$ cat src/rtl/booth_mul_if.sv
// Handshake and operand/product bundle between the control unit and the
// radix-4 Booth multiplier.
interface booth_mul_if;
    logic        start;
    logic [31:0] multiplicand;
    logic [31:0] multiplier;
    logic        busy;
    logic        done;
    logic [31:0] product_hi;
    logic [31:0] product_lo;

    modport master (
        output start, multiplicand, multiplier,
        input  busy, done, product_hi, product_lo
    );

    modport slave (
        input  start, multiplicand, multiplier,
        output busy, done, product_hi, product_lo
    );
endinterface

$ cat src/rtl/booth_mul_seq.sv
// Sequential signed 32x32->64 multiplier, radix-4 Booth, one bit-pair per clock.
// The product is registered and only changes when an operation completes.
module booth_mul_seq (
    input  logic         clk,
    input  logic         clr,
    booth_mul_if.slave   bus
);
    typedef enum logic [1:0] {
        IDLE = 2'd0,
        RUN  = 2'd1,
        DONE = 2'd2
    } state_t;

    state_t             state_reg, state_next;
    logic [3:0]         count_reg, count_next;
    logic signed [33:0] acc_reg, acc_next;
    logic signed [33:0] mcand_reg, mcand_next;
    logic [31:0]        q_reg, q_next;
    logic               q_m1_reg, q_m1_next;
    logic [31:0]        hi_reg, hi_next;
    logic [31:0]        lo_reg, lo_next;

    logic signed [33:0] mcand_x2;
    logic signed [33:0] addend;
    logic signed [33:0] sum;
    logic               load;

    assign mcand_x2 = {mcand_reg[32:0], 1'b0};

    always_comb begin
        addend = '0;
        case ({q_reg[1:0], q_m1_reg})
            3'b001, 3'b010: addend = mcand_reg;
            3'b011:         addend = mcand_x2;
            3'b100:         addend = -mcand_x2;
            3'b101, 3'b110: addend = -mcand_reg;
            default:        addend = '0;
        endcase
        sum = acc_reg + addend;
    end

    always_ff @(posedge clk) begin
        if (clr) begin
            state_reg <= IDLE;
            count_reg <= '0;
            acc_reg   <= '0;
            mcand_reg <= '0;
            q_reg     <= '0;
            q_m1_reg  <= 1'b0;
            hi_reg    <= '0;
            lo_reg    <= '0;
        end else begin
            state_reg <= state_next;
            count_reg <= count_next;
            acc_reg   <= acc_next;
            mcand_reg <= mcand_next;
            q_reg     <= q_next;
            q_m1_reg  <= q_m1_next;
            hi_reg    <= hi_next;
            lo_reg    <= lo_next;
        end
    end

    always_comb begin
        state_next = state_reg;
        count_next = count_reg;
        acc_next   = acc_reg;
        mcand_next = mcand_reg;
        q_next     = q_reg;
        q_m1_next  = q_m1_reg;
        hi_next    = hi_reg;
        lo_next    = lo_reg;
        load       = 1'b0;

        case (state_reg)
            IDLE: load = bus.start;
            RUN: begin
                // Add, then shift {acc, q, q_m1} right by two with sign fill.
                acc_next   = {{2{sum[33]}}, sum[33:2]};
                q_next     = {sum[1:0], q_reg[31:2]};
                q_m1_next  = q_reg[1];
                count_next = count_reg + 4'd1;
                if (count_reg == 4'd15) begin
                    state_next = DONE;
                    hi_next    = acc_next[31:0];
                    lo_next    = q_next;
                end
            end
            // A start present on the edge leaving DONE is taken there, so a
            // held start gives one multiply every 17 cycles.
            DONE: begin
                state_next = IDLE;
                load       = bus.start;
            end
            default: state_next = IDLE;
        endcase

        if (load) begin
            acc_next   = '0;
            q_next     = bus.multiplier;
            q_m1_next  = 1'b0;
            mcand_next = {{2{bus.multiplicand[31]}}, bus.multiplicand};
            count_next = '0;
            state_next = RUN;
        end
    end

    assign bus.busy       = (state_reg == RUN);
    assign bus.done       = (state_reg == DONE);
    assign bus.product_hi = hi_reg;
    assign bus.product_lo = lo_reg;
endmodule

$ cat src/flat_wrapper.sv
// flat-port wrapper written by rule: the top's interface ports become plain ports
module booth_mul_seq_flat 
  (clk, clr, bus_start, bus_multiplicand, bus_multiplier, bus_busy, bus_done, bus_product_hi, bus_product_lo);
  booth_mul_if bus_i ();
  input  logic clk;
  input  logic clr;
  input wire logic [$bits(bus_i.start)-1:0] bus_start;
  input wire logic [$bits(bus_i.multiplicand)-1:0] bus_multiplicand;
  input wire logic [$bits(bus_i.multiplier)-1:0] bus_multiplier;
  output wire logic [$bits(bus_i.busy)-1:0] bus_busy;
  output wire logic [$bits(bus_i.done)-1:0] bus_done;
  output wire logic [$bits(bus_i.product_hi)-1:0] bus_product_hi;
  output wire logic [$bits(bus_i.product_lo)-1:0] bus_product_lo;
  assign bus_i.start = bus_start;
  assign bus_i.multiplicand = bus_multiplicand;
  assign bus_i.multiplier = bus_multiplier;
  assign bus_busy = bus_i.busy;
  assign bus_done = bus_i.done;
  assign bus_product_hi = bus_i.product_hi;
  assign bus_product_lo = bus_i.product_lo;
  booth_mul_seq u_core (.clk(clk), .clr(clr), .bus(bus_i));
endmodule
$ cat config.mk
export PLATFORM = asap7
export DESIGN_NAME = booth_mul_seq_flat
export DESIGN_NICKNAME = d
export VERILOG_FILES = /design/src/rtl/booth_mul_if.sv /design/src/rtl/booth_mul_seq.sv /design/src/flat_wrapper.sv
export SDC_FILE = /design/constraint.sdc
export NUM_CORES = 1
export LEC_CHECK = 0
export BUFFER_PORTS_ARGS = -buffer_cell BUFx3_ASAP7_75t_R
export CORE_ASPECT_RATIO = 0.75
export CORE_MARGIN = 0.75
export CORE_UTILIZATION = 50
export CORNER = TC
export CTS_CLUSTER_DIAMETER = 20
export CTS_CLUSTER_SIZE = 30
export DETAILED_ROUTE_END_ITERATION = 8
export PLACE_DENSITY = 0.73
export SLEW_MARGIN = 20
export SYNTH_ARGS = -nofsm -noshare
export SYNTH_HDL_FRONTEND = slang
export SYNTH_SLANG_ARGS = --single-unit
$ cat constraint.sdc
# times in ps, capacitances in fF
create_clock -name clk -period 580 [get_ports clk]
set_input_delay 87 -clock clk [delete_from_list [all_inputs] [get_ports clk]]
set_output_delay 87 -clock clk [all_outputs]
set_load 1 [all_outputs]
==> run metrics <==
status complete, no violations; fin crit period 567 ps; Least-Margin Pin Slew 233 ps; Worst EP arrival 631 ps; Post-synth top flop DFFHQNx1; final hold vios 0; main combinational cell family by area after synthesis compound AO/OA/AOI/OAI gates; Reg2Reg Depth 12; Initial Utilization 50.7%; Total Routed Length 4070 um; Slew headroom about 27%; Hold Path Origin bus_multiplicand[5]; die area 419 um^2; Clk Latency, worst-skew pair 82 ps; number of buffers added for setup after CTS 0; post-synthesis xor/xnor area fraction 7.89%; Synth top area share between 20% and 30%; antenna cells 0; Synth async-reset ratio 0%; Fmax 1760 MHz; worst vdd ir approximately 3.5 mV; Setup WS pre-CTS 24.2 ps; WS Path Type flop to flop; final setup fails 0; cell depth of the worst hold path 2; core area 354 um^2; CP max FO 15; final cycle utilization of the critical path 97.7%; CP startpoint kind flop; Total GRT Usage 11.6%; root buf cell BUFx8; CTS resizes 0; synthesized instance count 1,441; leading area contributor after synthesis DFFHQNx1; Crit. Startpoint u_core.mcand_reg[2]; setup TNS 0 ps; Pwr Density 5690 nW/um^2; Switching Share about 33%; via/cell ratio 8.30; depth of the CTS H-tree 4; R2R Path Start u_core.mcand_reg[2]; Crit. End Element flop; final cell count without fillers 1,664; Ports 133; M2 Wirelength 1620 um; Routed Antenna Nets 0; clock group share of total power 36.0%; Adder-Cell Fraction of Synth Area between 1.5 and 2%; Synth area leaders DFFHQNx1, OA211x2, NAND2x1; share of layout cells above drive strength 1 approximately 44%; Via Count about 14k; Yosys warnings 1; Num CTS Buffers 17; post-synthesis sequential area ratio a little over a quarter; P_leak between 150 and 200 nW; maxcap violations 0; Avg WL per Cell 2.44 um; Compound-Gate Fraction of Synth Area 31.0%; simple-gate share of the synthesized area 24.1%; die width 23.4 um; Seq pwr share 34.2%; GRT overflow 0; fin area ~200 um^2; DR iter-0 viols 450; Final HPWL DP 3030 um; M3 wire length 1960 um; Post-DP Area 190 um^2; RePlAce Congestion approximately 0.60; internal power 0.758 mW; synth cell count leaders DFFHQNx1, NAND2x1, OA211x2, INVx1, AO21x1; CTS tree done; Port Buf Inserts 132; num rows 60; Slew Limit Fails 0; # nets final 1,599; top-count cell post-synth DFFHQNx1; Clock Skew approximately 9 ps; hold buffer count at cts 0; Hold WC Path Type input pin to flop; CP peak stage delay 81 ps; Psw 0.372 mW; global-route wire length before repair 6330 um; Logic pwr share 29.8%; DRC viols 0; Syn Nets 1,509; setup ws final 13.3 ps; WP data required 644 ps; Synth Cell Area 180 um^2; Clock Path Buffers 2; slowest cell on the critical path AND4x2; flops & latches, synth ~170; largest net degree at the start of global routing 114; Layout area overhead 10.6%; Power Total 1.13 mW; Detailed Routing Iterations Pass 1 4; CP cell instances AND4x1, AND4x2, AND4x1, OR3x1, NOR3x1, XNOR2x1, OR4x1, OR2x2, OR3x1, OA21x2, XOR2x2, OA211x2; Reg clk slew, reported paths about 15 ps; clk sinks ~170; post-synth cell types 48; Die Y 17.9 um; vias in the first global route 12.4k; M4 WL 376 um; Mapped Avg Cell Area 0.125 um^2; RSZ-0062 raised after global routing no; placed insts 1,632
[critical path: cells and delay by family, from the launching register on]
family           cells  cell delay (ps)
AO/OA/AOI/OAI        2               50
XOR/XNOR             2               75
flip-flops           1               55
AND/OR/NAND/NOR      8              357
[final cells by class]
cell class / count / area (um^2)
Multi-Input combinational cell: 1030 / 116
Timing Repair Buffer: 175 / 15.8
Tap cell: 120 / 3.50
Sequential cell: 167 / 48.7
Fill cell: 1859 / 156
Clock buffer: 19 / 5.95
Clock inverter: 13 / 2.30
Inverter: 140 / 6.15
[power groups by stage]
stage	clock network [mW]	registers, mW	logic, mW
global placement	0	0.396	0.332
detailed placement	0	0.396	0.334
CTS	0.410	0.387	0.335
finish	0.407	0.386	0.337
floorplan	0	0.391	0.298
global route	0.421	0.387	0.350
[final timing paths]
| kind | endpoint | slack, ps |
|---|---|---|
| max | u_core.acc_reg[29] | 13 |
| min reg2reg | u_core.q_reg[4] | 59 |
| max reg2reg | u_core.acc_reg[29] | 13 |
| min | u_core.mcand_reg[5] | 36 |
[metrics by stage]
step / utilization, % / hold WS [ps]
CTS: 56.1 / 32.8
global placement: 53.7 / 57.8
global route: 56.1 / 31.7
finish: 56.1 / 35.8
detailed placement: 53.7 / 58.5
floorplan: - / 56.0
[routing by layer]
| metal | up-vias | global-route usage, % |
|---|---|---|
| M6 | 0 | 0 |
| M3 | 874 | 22.8 |
| M7 | - | 0 |
| M1 | 5275 | - |
| M5 | 2 | 2.50 |
| M2 | 7498 | 28.4 |
| M4 | 155 | 2.61 |
[kinds of logic after synthesis]
group,Yosys count
buf+inv,244
simple gates,462
compound gates,456
fa+ha+maj,24
flops,167
xor+xnor,88
[placed cells by master, fill, tap and decap left out, drive strengths merged, types with 9 or more instances in the layout]
cell	netlist	layout
AND3	51	51
NAND3	9	9
DFFHQN	167	167
OAI21	25	25
NAND2	143	143
BUF	104	194
AND4	30	30
AND2	77	77
OR3	32	32
OA21	58	58
AOI21	35	35
XNOR2	70	70
NOR2	33	33
INV	140	149
AOI211	17	17
AO21	94	94
OA211	141	141
OA31	15	15
XOR2	18	18
MAJ	23	23
AO221	25	25
OR4	16	16
AND5	12	12
OR2	48	48
No activity file was read; power rests on OpenSTA's default activity.
